--- config.mk ---
export PLATFORM = asap7
export DESIGN_NAME = serial_subtract_ctrl
export DESIGN_NICKNAME = d
export VERILOG_FILES = /design/src/rtl/serial_subtract_ctrl.sv
export SDC_FILE = /design/constraint.sdc
export NUM_CORES = 1
export LEC_CHECK = 0
export BUFFER_PORTS_ARGS = -buffer_cell BUFx2_ASAP7_75t_R
export CORE_MARGIN = 0.5
export CORE_UTILIZATION = 50
export CORNER = TC
export CTS_BUF_LIST = BUFx4_ASAP7_75t_R
export DETAILED_ROUTE_END_ITERATION = 6
export PLACE_DENSITY = 0.72
export SYNTH_ARGS = -nofsm -noshare
export SYNTH_HDL_FRONTEND = slang
export SYNTH_SLANG_ARGS = --single-unit
export TNS_END_PERCENT = 30
--- constraint.sdc ---
# times in ps, capacitances in fF
create_clock -name clk -period 600 [get_ports clk]
set_input_delay 0 -clock clk [delete_from_list [all_inputs] [get_ports clk]]
set_output_delay 0 -clock clk [all_outputs]
set_load 0.5 [all_outputs]
--- src/rtl/serial_subtract_ctrl.sv ---
// Bit-serial WIDTH-bit subtractor: one full_subtract cell, LSB first, one bit per clock.
// Optional zero/signed-overflow flag outputs when SERSUB_FLAGS_EN is defined.

module full_subtract (
  input  logic a,
  input  logic b,
  input  logic borrowIn,
  output logic diff,
  output logic borrowOut
);
  assign diff      = a ^ b ^ borrowIn;
  assign borrowOut = (~a & b) | (~(a ^ b) & borrowIn);
endmodule

module serial_subtract_ctrl #(
  parameter int WIDTH = 8
) (
  input  logic             clk,
  input  logic             rst,
  input  logic             start,
  input  logic [WIDTH-1:0] a_in,
  input  logic [WIDTH-1:0] b_in,
  input  logic             borrow_in,
  output logic             busy,
  output logic             done,
  output logic [WIDTH-1:0] diff_out,
`ifdef SERSUB_FLAGS_EN
  output logic             zero_flag,
  output logic             ovf_flag,
`endif
  output logic             borrow_out
);
  localparam int CW = $clog2(WIDTH) + 1;

  typedef enum logic [1:0] {IDLE, SHIFT, DONE} state_t;

  state_t           state_q;
  logic [WIDTH-1:0] a_sh_q, b_sh_q;
  logic [WIDTH-2:0] r_sh_q;
  logic [CW-1:0]    cnt_q;
  logic             brw_q;
  logic             busy_q, done_q, bout_q;
  logic [WIDTH-1:0] diff_q;

  logic             cell_diff, cell_bout;
  logic [WIDTH-1:0] r_full_d;
  logic [WIDTH-2:0] r_sh_d;
  logic [CW-1:0]    cnt_d;
  logic             last_d;

  full_subtract u_cell (
    .a        (a_sh_q[0]),
    .b        (b_sh_q[0]),
    .borrowIn (brw_q),
    .diff     (cell_diff),
    .borrowOut(cell_bout)
  );

  // The oldest result bit is always shifted out, so WIDTH-1 stored bits plus
  // the live cell output form the complete result on the final step.
  always_comb begin
    r_full_d = {cell_diff, r_sh_q};
    r_sh_d   = r_full_d[WIDTH-1:1];
    cnt_d    = cnt_q + 1'b1;
    last_d   = (cnt_q == CW'(WIDTH - 1));
  end

`ifdef SERSUB_FLAGS_EN
  logic zero_q, ovf_q;
  assign zero_flag = zero_q;
  assign ovf_flag  = ovf_q;
`endif

  always_ff @(posedge clk or posedge rst) begin
    if (rst) begin
      state_q <= IDLE;
      a_sh_q  <= '0;
      b_sh_q  <= '0;
      r_sh_q  <= '0;
      cnt_q   <= '0;
      brw_q   <= 1'b0;
      busy_q  <= 1'b0;
      done_q  <= 1'b0;
      diff_q  <= '0;
      bout_q  <= 1'b0;
`ifdef SERSUB_FLAGS_EN
      zero_q  <= 1'b0;
      ovf_q   <= 1'b0;
`endif
    end else begin
      case (state_q)
        IDLE: begin
          if (start) begin
            a_sh_q  <= a_in;
            b_sh_q  <= b_in;
            brw_q   <= borrow_in;
            cnt_q   <= '0;
            busy_q  <= 1'b1;
            state_q <= SHIFT;
          end
        end
        SHIFT: begin
          r_sh_q <= r_sh_d;
          a_sh_q <= a_sh_q >> 1;
          b_sh_q <= b_sh_q >> 1;
          brw_q  <= cell_bout;
          cnt_q  <= cnt_d;
          if (last_d) begin
            state_q <= DONE;
            done_q  <= 1'b1;
            diff_q  <= r_full_d;
            bout_q  <= cell_bout;
`ifdef SERSUB_FLAGS_EN
            // On the last step bit 0 of each operand shifter holds its original MSB.
            zero_q  <= (r_full_d == '0);
            ovf_q   <= (a_sh_q[0] != b_sh_q[0]) && (r_full_d[WIDTH-1] != a_sh_q[0]);
`endif
          end
        end
        DONE: begin
          done_q  <= 1'b0;
          busy_q  <= 1'b0;
          state_q <= IDLE;
        end
        default: state_q <= IDLE;
      endcase
    end
  end

  assign busy       = busy_q;
  assign done       = done_q;
  assign diff_out   = diff_q;
  assign borrow_out = bout_q;

endmodule
Yosys cells after proc, flatten, opt, wreduce, memory -nomap -nowiden
Cells that the tools add are included.
{"block": "op_classes", "n_addsub": 1, "eq_ne": 5, "mux": 15, "bitwise_logic": 7, "reduce_logical": 9}
{"op": "8-bit one-hot mux with 2 select lines", "count": 2}
{"op": "8-bit two-way mux", "count": 2}
{"op": "2-bit AND reduction", "count": 5}
{"op": "4-bit one-hot mux with 2 select lines", "count": 1}
{"op": "1-bit one-hot mux with 2 select lines", "count": 3}
{"op": "2-bit nonzero test", "count": 3}
{"op": "4-bit by 1-bit adder with 4-bit output, second input constant", "count": 1}
{"op": "4-bit by 3-bit equality test with 1-bit output, second input constant", "count": 1}
{"op": "2-bit two-way mux", "count": 2}
{"op": "4-bit two-way mux", "count": 1}
{"op": "2-bit inequality test, second input constant", "count": 2}
{"op": "2-bit one-hot mux with 2 select lines", "count": 1}
{"op": "1-bit two-way mux", "count": 3}
{"op": "1-bit AND", "count": 2}
{"op": "2-bit by 1-bit equality test with 1-bit output, second input constant", "count": 1}
{"op": "2-bit equality test, second input constant", "count": 1}
{"op": "2-bit logical NOT", "count": 1}
{"op": "1-bit NOT", "count": 2}
{"op": "1-bit XOR", "count": 2}
{"op": "1-bit OR", "count": 1}
{"block": "totals", "regBits": 41, "inputBits": 20, "out_inout_bits": 11, "wordCells": 47}

Longest topological paths before layout
Gate-level depths: netlist of the first run.
{"block": "logic_depth", "word_depth": 5, "depth_mapped": 6, "ltp_nobuf": 5}

By module
Synthesis of the first run repeated with hierarchy kept, for this count alone.
{"block": "hier_totals", "hier_cells": 203, "hier_area_um2": 29.831}
{"mod": "serial_subtract_ctrl", "instances": 1, "cells_each": 200, "area_per_inst_um2": 29.481, "seq_area_each_um2": 15.542}
{"mod": "full_subtract", "instances": 1, "cells_each": 3, "area_per_inst_um2": 0.350, "seq_area_each_um2": 0.000}

Least setup slack after synthesis of the first run
OpenSTA, ideal clock, no wires.
{"block": "synth_timing", "path_type": "register to register", "startpoint": "register state_q[1]", "endpoint": "register a_sh_q[0]", "setup_time_ps": 28.6, "t_arrival_ps": 211.2, "t_required_ps": 571.4, "setup_slack_ps": 360.3, "stages_incl_launch_ff": 6, "path_buffers": 1, "period_less_slack_ps": 239.7, "cell_sequence": "DFFASRHQNx1 INVx2 BUFx2 OR3x1 OA211x2 AOI21x1"}
{"block": "synth_between", "elab_chain_len": 3, "elab_cells_between_ends": 6, "classes_between": "2 x eq/ne; 1 x mux; 3 x reduce/logical"}
{"item": "start: declaration", "line": "37", "rtl": "state_t state_q;"}
{"item": "start signal: assignment", "line": "76", "rtl": "state_q <= IDLE;"}
{"item": "start signal: assignment", "line": "99", "rtl": "state_q <= SHIFT;"}
{"item": "start signal: assignment", "line": "109", "rtl": "state_q <= DONE;"}
{"item": "2-bit by 1-bit equality test with 1-bit output or 2-bit logical NOT (tied branches)", "line": "91", "rtl": "case (state_q)"}
{"item": "2-bit nonzero test (no source line) or 2-bit inequality test (tied branches)"}
{"item": "2-bit AND reduction (no source line)"}
{"item": "end signal: assignment", "line": "94", "rtl": "a_sh_q <= a_in;"}
{"item": "end signal: assignment", "line": "104", "rtl": "a_sh_q <= a_sh_q >> 1;"}
{"item": "end: declaration", "line": "38", "rtl": "logic [WIDTH-1:0] a_sh_q, b_sh_q;"}
Several ways; a longest one is shown, not always the timed one.
A chain may end at the register's enable or synchronous reset.

Worst setup path in the final report of the first run
{"block": "layout_timing", "startpoint": "register state_q[0]", "endpoint": "register a_sh_q[7]"}
The elaborated chain is that of the path after synthesis.

==> impl_metrics.yaml, run 1 <==
outcome:
  status: "finished with violations"
  violations: "hold timing"
final_layout:
  area_delta_synth_final_pct: 28.4
  n_antenna_cell: 0
  layout-drive-gt1-share_pct: 37.6
  layout_commonest_cell: "BUFx2"
  layout.cells.most_common_list: "BUFx2, DFFASRHQNx1, TIEHIx1"
  instances_no_fill: 354
  nets: 318
  fill_cells: 333
worst_setup_path:
  worstPathCellList: "INVx1 > OAI21x1 > AO32x1 > BUFx2"
  reg2reg_depth: 4
  cp-end-kind: "register"
  startpoint_type: "register"
  reg2reg_slack_ps: 204
  required_ps: 640
  r2r_end: "a_sh_q[7]$_DFFE_PP0P_"
  critical_path.startpoint: "state_q[0]$_DFFE_PP0P_"
  crit_path_top_delay_cell: "DFFASRHQNx1"
  r2r_start: "state_q[0]$_DFFE_PP0P_"
  worstSetupEndpoint: "a_sh_q[7]$_DFFE_PP0P_"
  cp_slowest_stage_delay_ps: 117
  critPathMaxFanout: 20
  critPathKind: "register to register"
  crit_arrival_ps: 436
routing:
  drc: 0
  postRouteAntennaNets: 0
  vias_per_cell: 5.94
  vias: 2104
  drtIter0Drc: 47
  routedWlPerCell_um: 1.34
  wirelength_um: 475
  drtPass1Iterations: 3
clock_network:
  htree_levels: 2
  post_cts_resized: 0
  clock_sink_count: 41
  cts_tree: "done"
  cts_buffers: 5
  cts_root_buffer: "BUFx4"
  clk_latency_ps: 56
  cts_setup_buffers: 0
  clk_pin_slew_ps: 24
  clockBufferDepth: 2
  cts_hold_buf: 38
sta:
  fin_tns_setup_ps: 0
  tightestPinTransition_ps: 193
  rsz0062_at_grt: "no"
  min_period_over_period_pct: 66.1
  fin_crit_ps: 396
  final-hold-violation-count: 12
  timing.hold.ws_ps: -2.73
  max_freq_mhz: 2520
  setup_viol: 0
  final_max_slew_viol_count: 0
  worst_slack_ps: 204
  slew_headroom_pct: 39.6
  skew_ps: 3.23
place:
  port_buffers: 30
  place_inst: 308
  place_hpwl_um: 308
  post-place-ws_ps: 226
  place_congestion: 0.523
yosys:
  synth_compound_area_share_pct: 23.8
  synth-simple-area-share_pct: 12.8
  ys_seq_area_share_pct: 53.8
  ys_seq_elements: 41
  synth_comb_area_leader: "compound AO/OA/AOI/OAI gates"
  syn_area_per_cell_um2: 0.151
  netlist_area_um2: 28.9
  yosys_warnings: 1
  synth_cells: 192
  synthDistinctLibCells: 25
  synth-xor-area-share_pct: 0
  yosys.area_share.adder_pct: 0.706
floorplan:
  rows: 28
  initial_core_util_pct: 50.6
  chipWidth_um: 8.60
  dieArea_um2: 74.0
  die_h_um: 8.60
  core_area_um2: 57.2
  io_pins: 31
grt:
  grt_pass1_wl_um: 838
  grt_usage_pct: 8.73
  grt_max_degree: 42
  grt_overflow: 0
  first_global_vias: 1962
job:
  maxCapViolations: 0
power_and_ir_drop:
  power_density_nw_per_um2: 11200
  ir_drop_mv: 2.59
  power.total_w: 0.000416
  power.leakage_nw: 22.5
min_path:
  hold_path.class: "input pin to asynchronous set/reset pin"
## where the power goes
| part | internal [W] | total, W | switching, W |
|---|---|---|---|
| combinational | 0.000106 | 0.000198 | 0.0000925 |
| sequential | 0.000136 | 0.000172 | 0.0000358 |
| clock | 0.0000192 | 0.0000455 | 0.0000263 |
| total | 0.000261 | 0.000416 | 0.000155 |
## cell usage after synthesis
library cell / instances / area share (%)
AND2x2: 11 / 3.3
AND3x1: 7 / 2.1
AO21x1: 4 / 1.2
AO22x1: 1 / 0.45
AO32x1: 2 / 0.81
AOI21x1: 29 / 12
BUFx2: 7 / 1.8
BUFx3: 2 / 0.61
BUFx4f: 1 / 0.40
BUFx6f: 1 / 0.50
DFFASRHQNx1: 41 / 54
FAx1: 1 / 0.71
INVx1: 34 / 5.1
INVx2: 2 / 0.40
NAND2x1: 5 / 1.5
NOR2x1: 1 / 0.30
OA211x2: 15 / 6.1
OA21x2: 5 / 1.8
OA22x2: 1 / 0.50
OAI21x1: 2 / 0.81
OAI22x1: 1 / 0.50
OR2x2: 1 / 0.30
OR3x1: 16 / 4.8
OR4x1: 1 / 0.35
TIEHIx1: 1 / 0.15
## per-layer routing
layer / wire length [µm] / vias to the layer above / part of all wire (%) / global-route usage (%)
M7: 0 / - / 0 / 0
M6: 0 / 0 / 0 / 0
M5: 14 / 0 / 2.9 / 2.65
M4: 43 / 24 / 9.1 / 2.75
M3: 240 / 121 / 51 / 17.6
M2: 177 / 1158 / 37 / 19.7
M1: - / 801 / - / -
## cell type report
class | instances | area (µm²) | share of cell area [%]
clock buffers | 6 | 0.612 | 1.65
clock inverters | 2 | 0.131 | 0.353
inverters | 36 | 1.60 | 4.32
multi-input cells | 103 | 10.8 | 29.0
flip-flops and latches | 41 | 15.5 | 41.9
well taps | 56 | 1.63 | 4.40
tie cells | 41 | 1.79 | 4.83
repair buffers | 69 | 5.04 | 13.6
## flip-flops by register name, indices dropped and copies added (netlist names)
name / cells
done: 1
busy: 1
a_sh_q: 8
state_q: 2
brw_q: 1
borrow_out: 1
r_sh_q: 7
diff_out: 8
b_sh_q: 8
cnt_q: 4
## worst min-delay path by stage
stage,depth (start not counted),endpoint,startpoint
final,4,diff_out[1]$_DFFE_PP0P_,rst
after global routing,4,diff_out[0]$_DFFE_PP0P_,rst
after CTS,4,diff_out[2]$_DFFE_PP0P_,rst
after detailed placement,2,b_sh_q[7]$_DFFE_PP0P_,b_in[7]
after global placement,2,a_sh_q[7]$_DFFE_PP0P_,a_in[7]
after floorplan,1,a_sh_q[7]$_DFFE_PP0P_,a_in[7]
## critical path, delay by kind of cell (launching register included)
kind	cells	cell delay, ps
buffers and inverters	2	91
flip-flops	1	117
AO/OA/AOI/OAI	2	166
## logic make-up after synthesis
logic type	after synthesis
adder cells (fa/ha/maj)	1
AO/OA/AOI/OAI	60
AND/OR/NAND/NOR	42
flip-flops	41
other	1
buffers and inverters	47
## stage by stage
step / utilization [%] / cell area, µm² / hold WS, ps
2_1_floorplan: - / 30.7 / 10.9
3_3_place_gp: 58.8 / 33.6 / 28.1
3_5_place_dp: 58.8 / 33.6 / 28.1
4_1_cts: 65.0 / 37.1 / 0.123
5_1_grt: 65.0 / 37.1 / 0.791
6_report: 65.0 / 37.1 / -2.73
(Power assumes the default switching activity.)
==> inputs of run 2 (changes only) <==
clock period = 400 ps   (was 600 ps; I/O delays follow)
==> run 2 against run 1 <==
  * The run now ends clean
  * Clock-buffer cell count decreased by 1
  * Power increased by 51%
  * Sequential cell count unchanged
  * Non-clock buffer count increased by 5
  * Combinational power increased by 57%
  * Largest cell class unchanged
  * Largest power group unchanged
==> impl_metrics.yaml, run 2 (same netlist as run 1, synthesis figures left out) <==
outcome:
  status: "finished clean"
final_layout:
  layout.cells.most_common_list: "BUFx2, DFFASRHQNx1, TIEHIx1"
  nets: 323
  multiInputGateArea_um2: 10.8
  fill_cells: 331
  instances_no_fill: 359
  n_antenna_cell: 0
  area_delta_synth_final_pct: 29.8
  layout-drive-gt1-share_pct: 38.6
  layout_commonest_cell: "BUFx2"
  regArea_um2: 15.5
sta:
  fin_tns_setup_ps: 0
  final_max_slew_viol_count: 0
  min_period_over_period_pct: 72.2
  fin_crit_ps: 289
  max_freq_mhz: 3460
  tightestPinTransition_ps: 127
  slew_headroom_pct: 60.4
  final-hold-violation-count: 0
  rsz0062_at_grt: "no"
  setup_viol: 0
  skew_ps: 4.59
  timing.hold.ws_ps: 7.01
min_path:
  holdPathStages: 4
  hold_path.class: "input pin to register"
routing:
  postRouteAntennaNets: 0
  drtIter0Drc: 21
  vias_per_cell: 5.81
  drtPass1Iterations: 3
  vias: 2086
  wirelength_um: 496
  drc: 0
  routedWlPerCell_um: 1.38
grt:
  grtUsagem4_pct: 2.31
  gr-usage-m3_pct: 16.8
  grt_overflow: 0
  first_global_vias: 1953
  grt_max_degree: 42
  grt.busiest_layer: "M2"
  grtUsagem2_pct: 20.4
  grt_usage_pct: 8.67
  grt_pass1_wl_um: 835
clock_network:
  clock_sink_count: 41
  clk_latency_ps: 58
  cts_tree: "done"
  clockBufferDepth: 2
  post_cts_resized: 0
  htree_levels: 2
  cts_buffers: 5
  cts_root_buffer: "BUFx4"
  clk_pin_slew_ps: 24
worst_setup_path:
  critPathBufInv: 1
  reg2reg_slack_ps: 111
  required_ps: 442
  startpoint_type: "register"
  worstSetupPathDepth: 4
  critPathKind: "register to register"
  crit_path_top_delay_cell: "DFFASRHQNx1"
  crit_arrival_ps: 330
  cp_slowest_stage_delay_ps: 75
  critPathMaxFanout: 11
  reg2reg_depth: 4
  crit_family: "simple AND/OR/NAND/NOR gates"
  worstPathCellList: "OR3x1 > OR4x1 > INVx2 > OA21x2"
  cp-end-kind: "register"
power_and_ir_drop:
  ir_drop_mv: 4.47
  power_density_nw_per_um2: 16700
  power.leakage_nw: 23.1
  power.total_w: 0.000627
place:
  place_hpwl_um: 310
  place_congestion: 0.507
  place_inst: 311
  port_buffers: 30
job:
  maxCapViolations: 0
floorplan:
  chipWidth_um: 8.60
  initial_core_util_pct: 50.6
  die_h_um: 8.60
  dieArea_um2: 74.0
  io_pins: 31
  core_area_um2: 57.2
  rows: 28
==> run 2: through the flow <==
step                utilization (%)  cell area (µm²)  setup slack, ps
floorplan                         -             30.7              160
global placement               59.3             33.9              112
detailed placement             59.3             33.9              114
CTS                            65.6             37.5              110
global route                   65.6             37.5              100
finish                         65.6             37.5              111
==> run 2: timing repair <==
item | CTS | global route
setup buffers | 0 | 0
hold buffers | 40 | 0
endpoints found under the hold margin | 61 | 0
==> run 2: area by class of cell <==
| type | count | share of cell area, % |
|---|---|---|
| Sequential cell | 41 | 41.4 |
| Multi-Input combinational cell | 103 | 28.7 |
| Timing Repair Buffer | 74 | 14.5 |
| Tie cell | 41 | 4.78 |
| Tap cell | 56 | 4.35 |
| Inverter | 36 | 4.28 |
| Clock buffer | 5 | 1.36 |
| Clock inverter | 3 | 0.544 |
==> run 2: final timing paths <==
kind | start | to
max reg2reg | cnt_q[1]$_DFFE_PP0P_ | diff_out[7]$_DFFE_PP0P_
min | start | busy$_DFFE_PP0P_
max in group asynchronous | rst | b_sh_q[7]$_DFFE_PP0P_
max | cnt_q[1]$_DFFE_PP0P_ | diff_out[7]$_DFFE_PP0P_
min reg2reg | a_sh_q[6]$_DFFE_PP0P_ | a_sh_q[6]$_DFFE_PP0P_
min in group asynchronous | rst | diff_out[0]$_DFFE_PP0P_
==> run 2: power breakdown <==
part           switching [W]  internal [W]  leakage [nW]
Sequential         0.0000453      0.000204          7.29
Clock              0.0000407     0.0000252         0.801
Combinational       0.000149      0.000162          15.0
Total               0.000235      0.000392          23.1
==> run 2: layer usage <==
layer	vias to the layer above	wire, µm
M5	0	17
M4	26	41
M2	1145	183
M7	-	0
M6	0	0
M1	811	-
M3	104	254
==> run 2: worst register-to-register path: cells and delay by family, from the launching register on <==
| kind | cells | stage delay [ps] |
|---|---|---|
| buffers and inverters | 1 | 53 |
| AOI/OAI and AO/OA | 1 | 33 |
| DFF | 1 | 75 |
| and+or+nand+nor | 2 | 113 |
==> inputs of run 3 (changes only) <==
ABC_AREA = 1   (was default)
clock period = 295 ps   (was 400 ps; I/O delays follow)
==> run 3 against run 2 <==
  * The run now ends with hold timing unresolved
  * Global-route usage is 0.83 points higher
  * Via count is 10% higher
  * Sequential power is 24% higher
  * Largest cell class unchanged
==> impl_metrics.yaml, run 3 <==
sta:
  min_period_over_period_pct: 92.2
  rsz0062_at_grt: "no"
  tightestPinTransition_ps: 135
  skew_ps: 3.35
  final_max_slew_viol_count: 0
  timing.hold.ws_ps: -4.75
  slew_headroom_pct: 57.8
  max_freq_mhz: 3680
  setup_viol: 0
  final-hold-violation-count: 9
  fin_crit_ps: 272
  fin_tns_setup_ps: 0
worst_setup_path:
  crit_arrival_ps: 313
  cp-end-kind: "register"
  startpoint_type: "register"
  critical_path.startpoint: "state_q[0]$_DFFE_PP0P_"
  critPathMaxFanout: 9
  required_ps: 336
  reg2reg_slack_ps: 23
  r2r_start: "state_q[0]$_DFFE_PP0P_"
  worstSetupEndpoint: "brw_q$_DFFE_PP0P_"
  r2r_end: "brw_q$_DFFE_PP0P_"
  reg2reg_depth: 7
  critPathKind: "register to register"
final_layout:
  fill_cells: 341
  post-route-util_pct: 67.8
  layout-drive-gt1-share_pct: 35.8
  layout.cells.most_common_list: "BUFx2, DFFASRHQNx1, TIEHIx1"
  stdcell_area_um2: 42.5
  layout_commonest_cell: "BUFx2"
  area_delta_synth_final_pct: 30.3
  nets: 369
  n_antenna_cell: 0
yosys:
  synth_top_cell_by_area: "DFFASRHQNx1"
  ys_seq_elements: 41
  yosys_warnings: 1
  synth.most_common_cell: "DFFASRHQNx1"
  synth_top_area_share_pct: 47.7
  synthDistinctLibCells: 28
  ys_top_cells_by_area: "DFFASRHQNx1, OAI21x1, AOI21x1"
  synth_cells: 216
  ys_seq_area_share_pct: 47.7
  ys_top_cells_by_count: "DFFASRHQNx1, INVx1, OAI21x1, AOI21x1"
  async_flop_share_pct: 100
  netlist_area_um2: 32.6
  synth-main-ff-cell: "DFFASRHQNx1"
  syn_area_per_cell_um2: 0.151
floorplan:
  rows: 29
  io_pins: 31
  core_area_um2: 62.6
  die_h_um: 9.07
  initial_core_util_pct: 52.1
  chipWidth_um: 9.07
  dieArea_um2: 82.3
routing:
  vias_per_cell: 5.65
  vias: 2301
  drc: 0
  wirelength_um: 571
  routedWlPerCell_um: 1.40
  drtIter0Drc: 43
  postRouteAntennaNets: 0
  drtPass1Iterations: 3
place:
  place_hpwl_um: 363
  place_congestion: 0.532
  postPlaceCellArea_um2: 37.5
  port_buffers: 30
clock_network:
  htree_levels: 2
  clock_sink_count: 41
  post_cts_resized: 0
  clockBufferDepth: 2
  cts_root_buffer: "BUFx4"
  clk_pin_slew_ps: 25
  cts_tree: "done"
  cts_buffers: 5
  clk_latency_ps: 56
power_and_ir_drop:
  power_density_nw_per_um2: 20700
  ir_drop_mv: 4.21
  power.total_w: 0.000878
  power.leakage_nw: 28.1
grt:
  first_global_vias: 2170
  grt_max_degree: 42
  grt_pass1_wl_um: 963
  grt_overflow: 0
  grt_usage_pct: 9.50
outcome:
  status: "finished with violations"
  violations: "hold timing"
job:
  maxCapViolations: 0
min_path:
  hold_path.class: "input pin to asynchronous set/reset pin"
[run 3: cell types whose count changed after synthesis, sizes merged, moves of 4 or more]
cell,delta
NOR2,+17
OAI21,+20
AOI21,-8
NAND2,+16
OR3,-8
OA211,-15
AND3,-5
OA21,-4
NAND3,+9
AO21,+6
[run 3: final cells by class]
| class | instances | area [µm²] | share of cell area, % |
|---|---|---|---|
| clock inverter | 3 | 0.204 | 0.481 |
| timing repair buffer | 94 | 7.12 | 16.8 |
| sequential | 41 | 15.5 | 36.6 |
| tie | 41 | 1.79 | 4.22 |
| multi-input combinational | 127 | 13.8 | 32.5 |
| tap | 58 | 1.69 | 3.98 |
| clock buffer | 5 | 0.510 | 1.20 |
| inverter | 38 | 1.82 | 4.29 |
[run 3: how the worst min path moves through the flow]
stage,from,to,cells after the start
after floorplan,a_in[7],a_sh_q[7]$_DFFE_PP0P_,1
after global placement,a_in[7],a_sh_q[7]$_DFFE_PP0P_,2
final,rst,diff_out[6]$_DFFE_PP0P_,4
after detailed placement,a_in[7],a_sh_q[7]$_DFFE_PP0P_,2
after global routing,rst,diff_out[6]$_DFFE_PP0P_,4
after CTS,rst,diff_out[6]$_DFFE_PP0P_,4
[run 3: critical path, cell delays in order (launching register included)]
cell and delay [ps]:
DFFASRHQNx1 79, INVx1 29, OAI21x1 30, BUFx3 41, INVx2 26, OAI21x1 17, OAI21x1 14, BUFx2 19
[run 3: timing repair]
item / 4_1_cts / 5_1_grt
setup buffers: 0 / 4
endpoints found under the hold margin: 64 / 0
setup endpoints to repair: 0 / 1
hold buffers: 54 / 0
[run 3: through the flow]
step,setup WS [ps],instances
6_report,22.9,407
5_1_grt,14.9,407
4_1_cts,9.77,403
3_5_place_dp,33.7,341
3_3_place_gp,37.4,341
2_1_floorplan,61.7,256
[run 3: logic make-up (layout without fill, tap and decap cells)]
kind of cell | after synthesis | after routing | synth area share [%]
fa+ha+maj | 1 | 1 | 0.626
buf+inv | 47 | 140 | 9.89
simple gates | 68 | 68 | 21.5
xor+xnor | 1 | 1 | 0.492
flops | 41 | 41 | 47.7
other cells | 1 | 41 | 0.134
compound gates | 57 | 57 | 19.6
[run 3: metal layers]
metal	wire length, µm	vias up	track usage (%)
M1	-	899	-
M3	306	110	20.1
M7	0	-	0
M4	44	21	2.28
M2	207	1271	21.5
M5	11	0	2.27
M6	0	0	0
[run 3: power by group]
part / total, W / switching (W) / internal [W]
registers: 0.000310 / 0.0000447 / 0.000265
clock network: 0.0000898 / 0.0000557 / 0.0000341
logic: 0.000478 / 0.000268 / 0.000211
total: 0.000878 / 0.000368 / 0.000510
